===== src/rtl/softmax_exp_engine_if.sv =====
// Score stream, exponent stream, row-sum report and LUT programming port of the
// softmax exponent engine. The engine takes the slave side.
interface softmax_exp_engine_if #(
  parameter int DATA_W    = 8,
  parameter int VEC_LEN   = 16,
  parameter int LUT_DEPTH = 16,
  parameter int EXP_W     = 32,
  parameter int SUM_W     = EXP_W + $clog2(VEC_LEN)
);
  localparam int LUT_AW = (LUT_DEPTH > 1) ? $clog2(LUT_DEPTH) : 1;
  localparam int IDX_W  = (VEC_LEN > 1) ? $clog2(VEC_LEN) : 1;

  logic                     in_valid;
  logic                     in_ready;
  logic signed [DATA_W-1:0] in_data;
  logic                     in_last;

  logic                     lut_we;
  logic [LUT_AW-1:0]        lut_addr;
  logic [EXP_W-1:0]         lut_wdata;

  logic                     out_valid;
  logic                     out_ready;
  logic [EXP_W-1:0]         out_exp;
  logic [IDX_W-1:0]         out_idx;
  logic                     out_last;
  logic                     out_sat;

  logic                     sum_valid;
  logic [SUM_W-1:0]         sum_exp;

  modport master (
    output in_valid, in_data, in_last, lut_we, lut_addr, lut_wdata, out_ready,
    input  in_ready, out_valid, out_exp, out_idx, out_last, out_sat, sum_valid, sum_exp
  );

  modport slave (
    input  in_valid, in_data, in_last, lut_we, lut_addr, lut_wdata, out_ready,
    output in_ready, out_valid, out_exp, out_idx, out_last, out_sat, sum_valid, sum_exp
  );
endinterface


===== src/rtl/softmax_exp_engine.sv =====
// Buffers one row of signed scores while tracking the maximum, then streams
// LUT[min(max - x, LUT_DEPTH-1)] per element and reports the row sum.
module softmax_exp_engine #(
  parameter int DATA_W    = 8,
  parameter int VEC_LEN   = 16,
  parameter int LUT_DEPTH = 16,
  parameter int EXP_W     = 32,
  parameter int SUM_W     = EXP_W + $clog2(VEC_LEN)
) (
  input  logic clk,
  input  logic rst,
  softmax_exp_engine_if.slave io
);
  localparam int LUT_AW = (LUT_DEPTH > 1) ? $clog2(LUT_DEPTH) : 1;
  localparam int IDX_W  = (VEC_LEN > 1) ? $clog2(VEC_LEN) : 1;
  localparam logic [DATA_W:0]   LUT_LIM   = (DATA_W+1)'(LUT_DEPTH);
  localparam logic [IDX_W-1:0]  LAST_SLOT = IDX_W'(VEC_LEN - 1);

  typedef enum logic [1:0] {S_LOAD, S_EMIT, S_DONE} state_t;

  // Difference is never negative because max >= every buffered score.
  function automatic logic [DATA_W:0] row_diff(input logic signed [DATA_W-1:0] mx,
                                               input logic signed [DATA_W-1:0] x);
    logic signed [DATA_W:0] mx_e;
    logic signed [DATA_W:0] x_e;
    mx_e     = mx;
    x_e      = x;
    row_diff = mx_e - x_e;
  endfunction

  // Returns {saturated, lut_index}.
  function automatic logic [LUT_AW:0] clamp_index(input logic [DATA_W:0] d);
    if (d < LUT_LIM) clamp_index = {1'b0, d[LUT_AW-1:0]};
    else             clamp_index = {1'b1, LUT_AW'(LUT_DEPTH - 1)};
  endfunction

  state_t                   state;
  logic [IDX_W-1:0]         cnt;
  logic [IDX_W-1:0]         last_idx;
  logic signed [DATA_W-1:0] max_q;
  logic [SUM_W-1:0]         sum_q;
  logic signed [DATA_W-1:0] score_buf [VEC_LEN];
  logic [EXP_W-1:0]         lut_mem   [LUT_DEPTH];

  logic                     in_ready_q;
  logic                     out_valid_q;
  logic [EXP_W-1:0]         out_exp_q;
  logic [IDX_W-1:0]         out_idx_q;
  logic                     out_last_q;
  logic                     out_sat_q;
  logic                     sum_valid_q;

  logic                     in_fire;
  logic                     row_close;
  logic                     emit_fire;
  logic                     at_last;
  logic [IDX_W-1:0]         nxt_idx;
  logic signed [DATA_W-1:0] max_nxt;
  logic signed [DATA_W-1:0] sel_max;
  logic signed [DATA_W-1:0] sel_score;
  logic [LUT_AW:0]          sat_idx;
  logic [EXP_W-1:0]         lut_rd;

  // Next-element select: element 0 while closing a row, element k+1 while emitting.
  // A LUT write landing on the same edge is forwarded so the registered output
  // shows what a read during its presentation cycle would return.
  always_comb begin
    in_fire   = io.in_valid && in_ready_q;
    row_close = io.in_last || (cnt == LAST_SLOT);
    emit_fire = out_valid_q && io.out_ready;
    at_last   = (out_idx_q == last_idx);
    nxt_idx   = out_idx_q + IDX_W'(1);
    max_nxt   = (cnt == '0 || io.in_data > max_q) ? io.in_data : max_q;
    if (state == S_LOAD) begin
      sel_max   = max_nxt;
      sel_score = (cnt == '0) ? io.in_data : score_buf[0];
    end else begin
      sel_max   = max_q;
      sel_score = score_buf[nxt_idx];
    end
    sat_idx = clamp_index(row_diff(sel_max, sel_score));
    lut_rd  = (io.lut_we && io.lut_addr == sat_idx[LUT_AW-1:0]) ? io.lut_wdata
                                                                : lut_mem[sat_idx[LUT_AW-1:0]];
  end

  always_ff @(posedge clk) begin
    if (rst && in_fire) score_buf[cnt] <= io.in_data;
  end

  always_ff @(posedge clk) begin
    if (!rst) begin
      for (int i = 0; i < LUT_DEPTH; i++) lut_mem[i] <= '0;
    end else if (io.lut_we) begin
      lut_mem[io.lut_addr] <= io.lut_wdata;
    end
  end

  always_ff @(posedge clk) begin
    if (!rst) begin
      state       <= S_LOAD;
      cnt         <= '0;
      last_idx    <= '0;
      max_q       <= '0;
      sum_q       <= '0;
      in_ready_q  <= 1'b1;
      out_valid_q <= 1'b0;
      out_exp_q   <= '0;
      out_idx_q   <= '0;
      out_last_q  <= 1'b0;
      out_sat_q   <= 1'b0;
      sum_valid_q <= 1'b0;
    end else begin
      case (state)
        S_LOAD: begin
          if (in_fire) begin
            max_q <= max_nxt;
            cnt   <= cnt + IDX_W'(1);
            if (row_close) begin
              state       <= S_EMIT;
              last_idx    <= cnt;
              in_ready_q  <= 1'b0;
              out_valid_q <= 1'b1;
              out_idx_q   <= '0;
              out_last_q  <= (cnt == '0);
              out_sat_q   <= sat_idx[LUT_AW];
              out_exp_q   <= lut_rd;
            end
          end
        end
        S_EMIT: begin
          if (emit_fire) begin
            sum_q <= sum_q + SUM_W'(out_exp_q);
            if (at_last) begin
              state       <= S_DONE;
              out_valid_q <= 1'b0;
              out_last_q  <= 1'b0;
              out_sat_q   <= 1'b0;
              sum_valid_q <= 1'b1;
            end else begin
              out_idx_q  <= nxt_idx;
              out_last_q <= (nxt_idx == last_idx);
              out_sat_q  <= sat_idx[LUT_AW];
              out_exp_q  <= lut_rd;
            end
          end
        end
        S_DONE: begin
          state       <= S_LOAD;
          cnt         <= '0;
          sum_q       <= '0;
          out_idx_q   <= '0;
          sum_valid_q <= 1'b0;
          in_ready_q  <= 1'b1;
        end
        default: state <= S_LOAD;
      endcase
    end
  end

  assign io.in_ready  = in_ready_q;
  assign io.out_valid = out_valid_q;
  assign io.out_exp   = out_exp_q;
  assign io.out_idx   = out_idx_q;
  assign io.out_last  = out_last_q;
  assign io.out_sat   = out_sat_q;
  assign io.sum_valid = sum_valid_q;
  assign io.sum_exp   = sum_q;
endmodule


===== src/flat_wrapper.sv =====
// flat-port wrapper written by rule: the top's interface ports become plain ports
module softmax_exp_engine_flat 
#(
  parameter int DATA_W    = 8,
  parameter int VEC_LEN   = 16,
  parameter int LUT_DEPTH = 16,
  parameter int EXP_W     = 32,
  parameter int SUM_W     = EXP_W + $clog2(VEC_LEN)
)
  (clk, rst, io_in_valid, io_in_data, io_in_last, io_lut_we, io_lut_addr, io_lut_wdata, io_out_ready, io_in_ready, io_out_valid, io_out_exp, io_out_idx, io_out_last, io_out_sat, io_sum_valid, io_sum_exp);
  softmax_exp_engine_if #(.DATA_W(DATA_W), .VEC_LEN(VEC_LEN), .LUT_DEPTH(LUT_DEPTH), .EXP_W(EXP_W), .SUM_W(SUM_W)) io_i ();
  input  logic clk;
  input  logic rst;
  input wire logic [$bits(io_i.in_valid)-1:0] io_in_valid;
  input wire logic [$bits(io_i.in_data)-1:0] io_in_data;
  input wire logic [$bits(io_i.in_last)-1:0] io_in_last;
  input wire logic [$bits(io_i.lut_we)-1:0] io_lut_we;
  input wire logic [$bits(io_i.lut_addr)-1:0] io_lut_addr;
  input wire logic [$bits(io_i.lut_wdata)-1:0] io_lut_wdata;
  input wire logic [$bits(io_i.out_ready)-1:0] io_out_ready;
  output wire logic [$bits(io_i.in_ready)-1:0] io_in_ready;
  output wire logic [$bits(io_i.out_valid)-1:0] io_out_valid;
  output wire logic [$bits(io_i.out_exp)-1:0] io_out_exp;
  output wire logic [$bits(io_i.out_idx)-1:0] io_out_idx;
  output wire logic [$bits(io_i.out_last)-1:0] io_out_last;
  output wire logic [$bits(io_i.out_sat)-1:0] io_out_sat;
  output wire logic [$bits(io_i.sum_valid)-1:0] io_sum_valid;
  output wire logic [$bits(io_i.sum_exp)-1:0] io_sum_exp;
  assign io_i.in_valid = io_in_valid;
  assign io_i.in_data = io_in_data;
  assign io_i.in_last = io_in_last;
  assign io_i.lut_we = io_lut_we;
  assign io_i.lut_addr = io_lut_addr;
  assign io_i.lut_wdata = io_lut_wdata;
  assign io_i.out_ready = io_out_ready;
  assign io_in_ready = io_i.in_ready;
  assign io_out_valid = io_i.out_valid;
  assign io_out_exp = io_i.out_exp;
  assign io_out_idx = io_i.out_idx;
  assign io_out_last = io_i.out_last;
  assign io_out_sat = io_i.out_sat;
  assign io_sum_valid = io_i.sum_valid;
  assign io_sum_exp = io_i.sum_exp;
  softmax_exp_engine #(.DATA_W(DATA_W), .VEC_LEN(VEC_LEN), .LUT_DEPTH(LUT_DEPTH), .EXP_W(EXP_W), .SUM_W(SUM_W)) u_core (.clk(clk), .rst(rst), .io(io_i));
endmodule

===== config.mk =====
export PLATFORM = ihp-sg13g2
export DESIGN_NAME = softmax_exp_engine_flat
export DESIGN_NICKNAME = d
export VERILOG_FILES = /design/src/rtl/softmax_exp_engine_if.sv /design/src/rtl/softmax_exp_engine.sv /design/src/flat_wrapper.sv
export SDC_FILE = /design/constraint.sdc
export NUM_CORES = 1
export LEC_CHECK = 0
export BUFFER_PORTS_ARGS = -buffer_cell sg13g2_buf_2
export CAP_MARGIN = 20
export CORE_ASPECT_RATIO = 0.7
export CORE_UTILIZATION = 43
export DETAILED_ROUTE_END_ITERATION = 16
export PLACE_DENSITY_LB_ADDON = 0.2
export SLEW_MARGIN = 20
export SYNTH_ARGS = -nofsm -noshare
export SYNTH_HDL_FRONTEND = slang
export SYNTH_SLANG_ARGS = --single-unit

===== constraint.sdc =====
create_clock -name clk -period 3.6 [get_ports clk]
set_clock_uncertainty 0.1 [all_clocks]
set_input_delay 0.72 -clock clk [delete_from_list [all_inputs] [get_ports clk]]
set_output_delay 0.72 -clock clk [all_outputs]
set_load 0.02 [all_outputs]

---- After elaboration in Yosys (flattened, before gate mapping) ----
Memories as Yosys holds them, arrays and structs flattened.
Index checks and enable logic that the tools add are counted.
cells by class
  add/subtract/negate cells ............... 4
  magnitude comparators ................... 2
  equal/unequal tests ..................... 11
  multiplexer cells ....................... 55
  reduce and logical (&&, ||, !) cells .... 24
operators with widths
  cell                   count
  $mux W32               6
  $pmux W36 S2           1
  $pmux W32 S2           1
  $add A36 B32 Y36       1
  $mux W36               1
  $mux W8                4
  $reduce_or A32 Y1      1
  $mux W4                6
  $mux W1                23
  $reduce_and A5 Y1      3
  $eq A4 B4 Y1           3
  $pmux W4 S3            1
  $pmux W1 S2            5
  $lt A9 B5 Y1 const B   1
  $reduce_and A3 Y1      3
  $sub A8 B8 Y9          1
  $add A4 B1 Y4 const B  2
  $gt A8 B8 Y1           1
  $mux W2                4
  $ne A2 B1 Y1 const B   4
  $pmux W4 S2            1
  $reduce_and A4 Y1      2
  $reduce_and A2 Y1      3
  $reduce_bool A2 Y1     3
  11 further kinds       15
word-level totals
  register bits after elaboration ......... 95
  bits in writable memories ............... 640
  input bits .............................. 50
  output and inout port bits .............. 77
  logic and storage cells ................. 110
  memories ................................ 2
memory list
  memory            words  bits a word  read ports  clocked after memory_dff  wr ports  line                      RTL
  u_core.lut_mem    16     32           1           0                         16        softmax_exp_engine.sv:43  logic [EXP_W-1:0] lut_mem [LUT_DEPTH];
  u_core.score_buf  16     8            2           0                         1         softmax_exp_engine.sv:42  logic signed [DATA_W-1:0] score_buf [VEC_LEN];

---- Logic depth before layout (Yosys ltp) ----
  depth after elaboration ................. 13
  mapped depth ............................ 26
  depth with buffers taken out ............ 15

---- Worst setup path after synthesis ----
Ideal clock, no wire load.
  path type ............................... input -> register
  start point ............................. input io_in_data[4]
  end point ............................... register u_core.out_exp_q[2] (netlist: u_core.io.out_exp[2])
  setup time .............................. 126 ps
  arrival time ............................ 3103 ps
  data required time ...................... 3374 ps
  slack ................................... 271 ps
  stages .................................. 24
  buffers on the path ..................... 9
  path through ............................ buf_1 > nand2b_1 > o21ai_1 > a21o_1 > buf_1 > a221oi_1 > buf_4 > mux2_2 > buf_8 > or2_1 > buf_2 > and3_2 > nor3_1 > a22oi_1 > buf_2 > a221oi_1 > buf_8 > xor2_1 > nand3b_1 > nor3_2 > buf_8 > buf_16 > a22oi_1 > o21ai_1
between the ends
  word-level cells in the longest chain between the ends .. 13
  elaborated cells on any way between the ends .. 18
  those cells by class .................... 1 x add/sub; 2 x order compare; 1 x eq/ne; 11 x mux; 2 x reduce/logical; 1 x memory
ends and longest elaborated chain
  element                                                  line                                                  RTL
  from (decl)                                              flat_wrapper.sv:15                                    input wire logic [$bits(io_i.in_data)-1:0] io_in_data;
  $gt A8 B8 Y1                                             softmax_exp_engine.sv:73                              max_nxt = (cnt == '0 || io.in_data > max_q) ? io.in_data : max_q;
  $logic_or A1 B1 Y1                                       softmax_exp_engine.sv:73
  $mux W8                                                  softmax_exp_engine.sv:73
  $mux W8                                                  softmax_exp_engine.sv:74                              if (state == S_LOAD) begin
  $sub A8 B8 Y9 (*)                                        softmax_exp_engine.sv:28                              row_diff = mx_e - x_e;
  $lt A9 B5 Y1                                             softmax_exp_engine.sv:33                              if (d < LUT_LIM) clamp_index = {1'b0, d[LUT_AW-1:0]};
  $mux W5 (*)                                              softmax_exp_engine.sv:33
  branches (longest 2 deep; another with $mem_v2 Z16 W32)  --
  $mux W32 (*)                                             softmax_exp_engine.sv:82                              lut_rd = (io.lut_we && io.lut_addr == sat_idx[LUT_AW-1:0]) ? io.lut_wdata
  $mux W32 (on tied branches)                              softmax_exp_engine.sv:133, softmax_exp_engine.sv:118
  $mux W32 (on tied branches)                              softmax_exp_engine.sv:131, softmax_exp_engine.sv:115
  $pmux W32 S2 (*)                                         softmax_exp_engine.sv:113                             case (state)
  to (signal assigned)                                     softmax_exp_engine.sv:126                             out_exp_q <= lut_rd;
  to (signal assigned)                                     softmax_exp_engine.sv:143                             out_exp_q <= lut_rd;
  to (decl)                                                softmax_exp_engine.sv:47                              logic [EXP_W-1:0] out_exp_q;
Mark *: on every way between the ends. The select of a mux whose other input is x is not followed.
A chain may end at the register's enable or synchronous reset.

---- Final worst setup path ----
  start point ............................. register u_core.out_idx_q[0] (netlist: u_core.io.out_idx[0])
  end point ............................... register u_core.out_exp_q[23] (netlist: u_core.io.out_exp[23])
between the ends
  word-level cells in the longest chain between the ends .. 12
  elaborated cells on any way between the ends .. 18
  those cells by class .................... 2 x add/sub; 1 x order compare; 3 x eq/ne; 8 x mux; 2 x reduce/logical; 2 x memory
ends and longest elaborated chain
  element                                                   line                       RTL
  from (decl)                                               softmax_exp_engine.sv:48   logic [IDX_W-1:0] out_idx_q;
  from (signal assigned)                                    softmax_exp_engine.sv:140  out_idx_q <= nxt_idx;
  branches (longest 12 deep; another with $mem_v2 Z16 W32)  --
Parallel ways; which one is timed is not known. The select of a mux whose other input is x is not followed.

==> flow_summary.yaml <==
status:
  outcome: "finished, violations left"
  failed_checks: "fanout limit"
pwr:
  pwr-share-comb: 0.118
  internal-power_mw: 16.94
  netSwitchingFraction: 0.1948
  ir_worst_vdd_v: 0.01309
  leakagePower_nw: 5557
  power.clock.fraction: 0.335
  seq_power_share: 0.546
  powerDensity_mw_per_mm2: 247.9
  p_switching_mw: 4.100
critical_path:
  crit_path_end_kind: "flip-flop"
  critical_path_class: "reg -> reg"
  rr_worst_depth: 23
  cp_data_arrival_time_ns: 3.52
  crit_path_start_kind: "flip-flop"
  cp_data_required_time_ns: 3.73
  path_max_fanout: 8
synthesis:
  synthCells: 4646
  synth_top_flop_cell: "sg13g2_dfrbpq_1"
  yosysWarnings: 1
  flip_flop_and_latch_count_after_synthesis: 735
  syn-mean-instance-area_sq_um: 15.59
  synth-seq-area-share: 0.4972
  post_synth_num_cell_types: 41
  netlist_area_sq_mm: 0.07242
sta:
  final.setup.worst_slack_ns: 0.2102
  report.final.setup_viol: 0
  max-slew-margin-rel: 0.6789
  clock.fmax_ghz: 0.2950
  final-hold-violation-count: 0
  max_slew.worst_pin.slew_ns: 0.8051
  fin_crit_sh: 0.9416
  period_needed_ns: 3.390
  final_max_slew_viol_count: 0
  pins_over_their_fanout_limit: 1
layout:
  final_cell_area_sq_mm: 0.08491
  most_used_cells_in_the_layout_excluding_fill_and_tap_cells: "sg13g2_nand2_1 (1068), sg13g2_dfrbpq_1 (735), sg13g2_tiehi (735)"
  layout.nets: 5776
  layout_area_growth_over_synthesis_pct: 17.24
  antenna_cells: 0
  fill_cells: 9505
  multi_input_comb_area_sq_mm: 0.02988
  layout-drive-gt1-share: 0.06982
  ff_latch_area_sq_mm: 0.03601
  layout.cells.most_common: "sg13g2_nand2_1"
clocking:
  number_of_buffers_created_by_cts: 109
  clock_tree.htree_level_count: 4
  ctsRootBufferMaster: "sg13g2_buf_16"
  clkLatencyLatePin_ns: 0.36
  worst_setup_hold_path_clk_slew_ns: 0.03
  clkSinkCount: 735
  clockBufferDepth: 3
  tritoncts: "done"
grt:
  grt_antenna_before_repair: 1
  grt_max_degree: 17
  total_grt_overflow: 0
  total_global_routing_track_utilization: 0.1080
  grt_first_pass_wirelength_um: 249900
  grt_pass1_vias: 34130
flow_run:
  maxCapViolations: 0
placement:
  place_congestion: 0.4960
  detailedPlacementHpwl_um: 132400
  io_buffer_count: 126
  placed_cell_area_sq_mm: 0.07966
  place_ws_ns: -0.02520
routing:
  detailedRoute.firstPassIterationCount: 5
  vias_per_cell: 5.863
  dr_total_vias: 33590
  drtAntennaViolNets: 0
  drt-initial-drc-count: 1526
  wl_per_cell_um: 29.62
  wirelength_um: 169700
  detail_route.drc_violations: 0
floorplan:
  effective_utilization_at_floorplan: 0.4344
  die_h_um: 378.4
  tapcell.inserted: 0
  num_io_pins: 127
  die_width_um: 525.5
  die-area_sq_mm: 0.1988
  design.core.area_sq_mm: 0.1667
  row_count: 90
worst_hold_path:
  hp-class: "reg -> reg"
  min_path_cells: 2
## logic make-up (layout without fill, tap and decap cells)
| logic type | count (synthesis) | in the layout | share of synthesized area |
|---|---|---|---|
| AND/OR/NAND/NOR | 1794 | 1794 | 0.1978 |
| AO/OA/AOI/OAI | 1106 | 1106 | 0.1523 |
| buffers and inverters | 792 | 1141 | 0.09030 |
| flip-flops | 735 | 735 | 0.4972 |
| multiplexers | 173 | 173 | 0.05332 |
| XOR/XNOR | 45 | 45 | 0.009020 |
| other | 1 | 735 | 0.0001002 |
## Yosys cell counts (15+ instances only)
cell	count	area, sq um
sg13g2_inv_1	256	1393
sg13g2_nor4_1	15	163.3
sg13g2_nand3b_1	15	190.5
sg13g2_buf_4	41	595.1
sg13g2_nor2_1	130	943.5
sg13g2_a21o_1	53	673.1
sg13g2_mux2_1	135	2449
sg13g2_nand4_1	17	185.1
sg13g2_xnor2_1	23	333.8
sg13g2_buf_2	87	789.3
sg13g2_o21ai_1	706	6405
sg13g2_nand2_1	1068	7751
sg13g2_nand2b_1	155	1406
sg13g2_a21oi_1	139	1261
sg13g2_or2_1	21	190.5
sg13g2_a22oi_1	90	976.4
sg13g2_mux4_1	36	1372
sg13g2_dfrbpq_1	735	36010
sg13g2_and2_1	31	281.2
sg13g2_xor2_1	22	319.3
sg13g2_nand3_1	258	2341
sg13g2_buf_8	35	825.6
sg13g2_buf_1	365	2649
sg13g2_nor2b_1	28	254.0
sg13g2_nor3_1	33	299.4
sg13g2_a221oi_1	116	1684
## final timing paths
kind | to | from | slack (ns)
worst max-delay path | u_core.io.out_exp[23] | u_core.io.out_idx[0] | 0.21
worst min-delay path | u_core.score_buf[7][3] | u_core.score_buf[7][3] | 0.18
worst max register to register | u_core.io.out_exp[23] | u_core.io.out_idx[0] | 0.21
worst min register to register | u_core.score_buf[7][3] | u_core.score_buf[7][3] | 0.18
## worst max-delay path, cell delays in order (launching register included)
cell             delay [ns]
sg13g2_dfrbpq_1        0.23
sg13g2_buf_8           0.13
sg13g2_buf_2           0.17
sg13g2_mux4_1          0.12
sg13g2_inv_1           0.06
sg13g2_mux2_1          0.12
sg13g2_a221oi_1        0.30
sg13g2_nand3b_1        0.16
sg13g2_buf_2           0.13
sg13g2_nor2_1          0.07
sg13g2_a221oi_1        0.10
sg13g2_o21ai_1         0.15
sg13g2_nand3_1         0.16
sg13g2_buf_1           0.13
sg13g2_a221oi_1        0.15
sg13g2_buf_2           0.14
sg13g2_buf_4           0.16
sg13g2_buf_1           0.13
sg13g2_buf_8           0.10
sg13g2_o21ai_1         0.04
sg13g2_a21oi_1         0.10
sg13g2_a22oi_1         0.09
sg13g2_a21o_1          0.15
sg13g2_o21ai_1         0.08
## through the flow
| stage | TNS, ns | hold slack [ns] | power (mW) | util | instances |
|---|---|---|---|---|---|
| finish | 0 | 0.1812 | 21.05 | 0.5093 | 5729 |
| global route | -0.1976 | 0.1969 | 21.61 | 0.5093 | 5729 |
| CTS | 0 | 0.1859 | 21.04 | 0.5086 | 5722 |
| detailed placement | -0.05952 | 0.1782 | 14.02 | 0.4778 | 5608 |
| global placement | -0.3599 | 0.1721 | 13.99 | 0.4778 | 5608 |
| floorplan | 0 | 0.1622 | 13.18 | - | 5380 |
## registers in the layout, summed over array words and instances (netlist names)
signal	cells
u_core.lut_mem	512
u_core.score_buf	128
u_core.io.sum_exp	36
u_core.io.out_exp	32
u_core.max_q	8
u_core.cnt	4
u_core.io.out_idx	4
u_core.last_idx	4
u_core.state	2
u_core.io.in_ready	1
u_core.io.out_last	1
u_core.io.out_sat	1
u_core.io.out_valid	1
u_core.io.sum_valid	1
## per-layer routing
layer   wire [um]  global-route usage
Metal3      85480              0.2026
Metal2      79690              0.2290
Metal4       4444            0.001244
Metal5         79                   0
## area by class of cell
class,instances,share of cell area
clock buffer,113,0.06037
inverter,258,0.01658
clock inverter,1,0.00006411
sequential,735,0.4241
timing repair buffer,769,0.08424
tie,735,0.06282
multi-input combinational,3118,0.3519
## power by group through the flow
stage	logic [mW]	registers (mW)	clock network, mW
finish	2.49	11.5	7.05
floorplan	1.66	11.5	0
global placement	2.41	11.6	0
global route	2.71	11.5	7.39
CTS	2.44	11.5	7.10
detailed placement	2.43	11.6	0
## timing repair
action | in CTS | in global routing
endpoints found under the setup margin | 0 | 32
gates resized for setup | 0 | 12
hold buffers | 0 | 0
setup buffers | 0 | 7
Power figures use the tool's default switching activity.
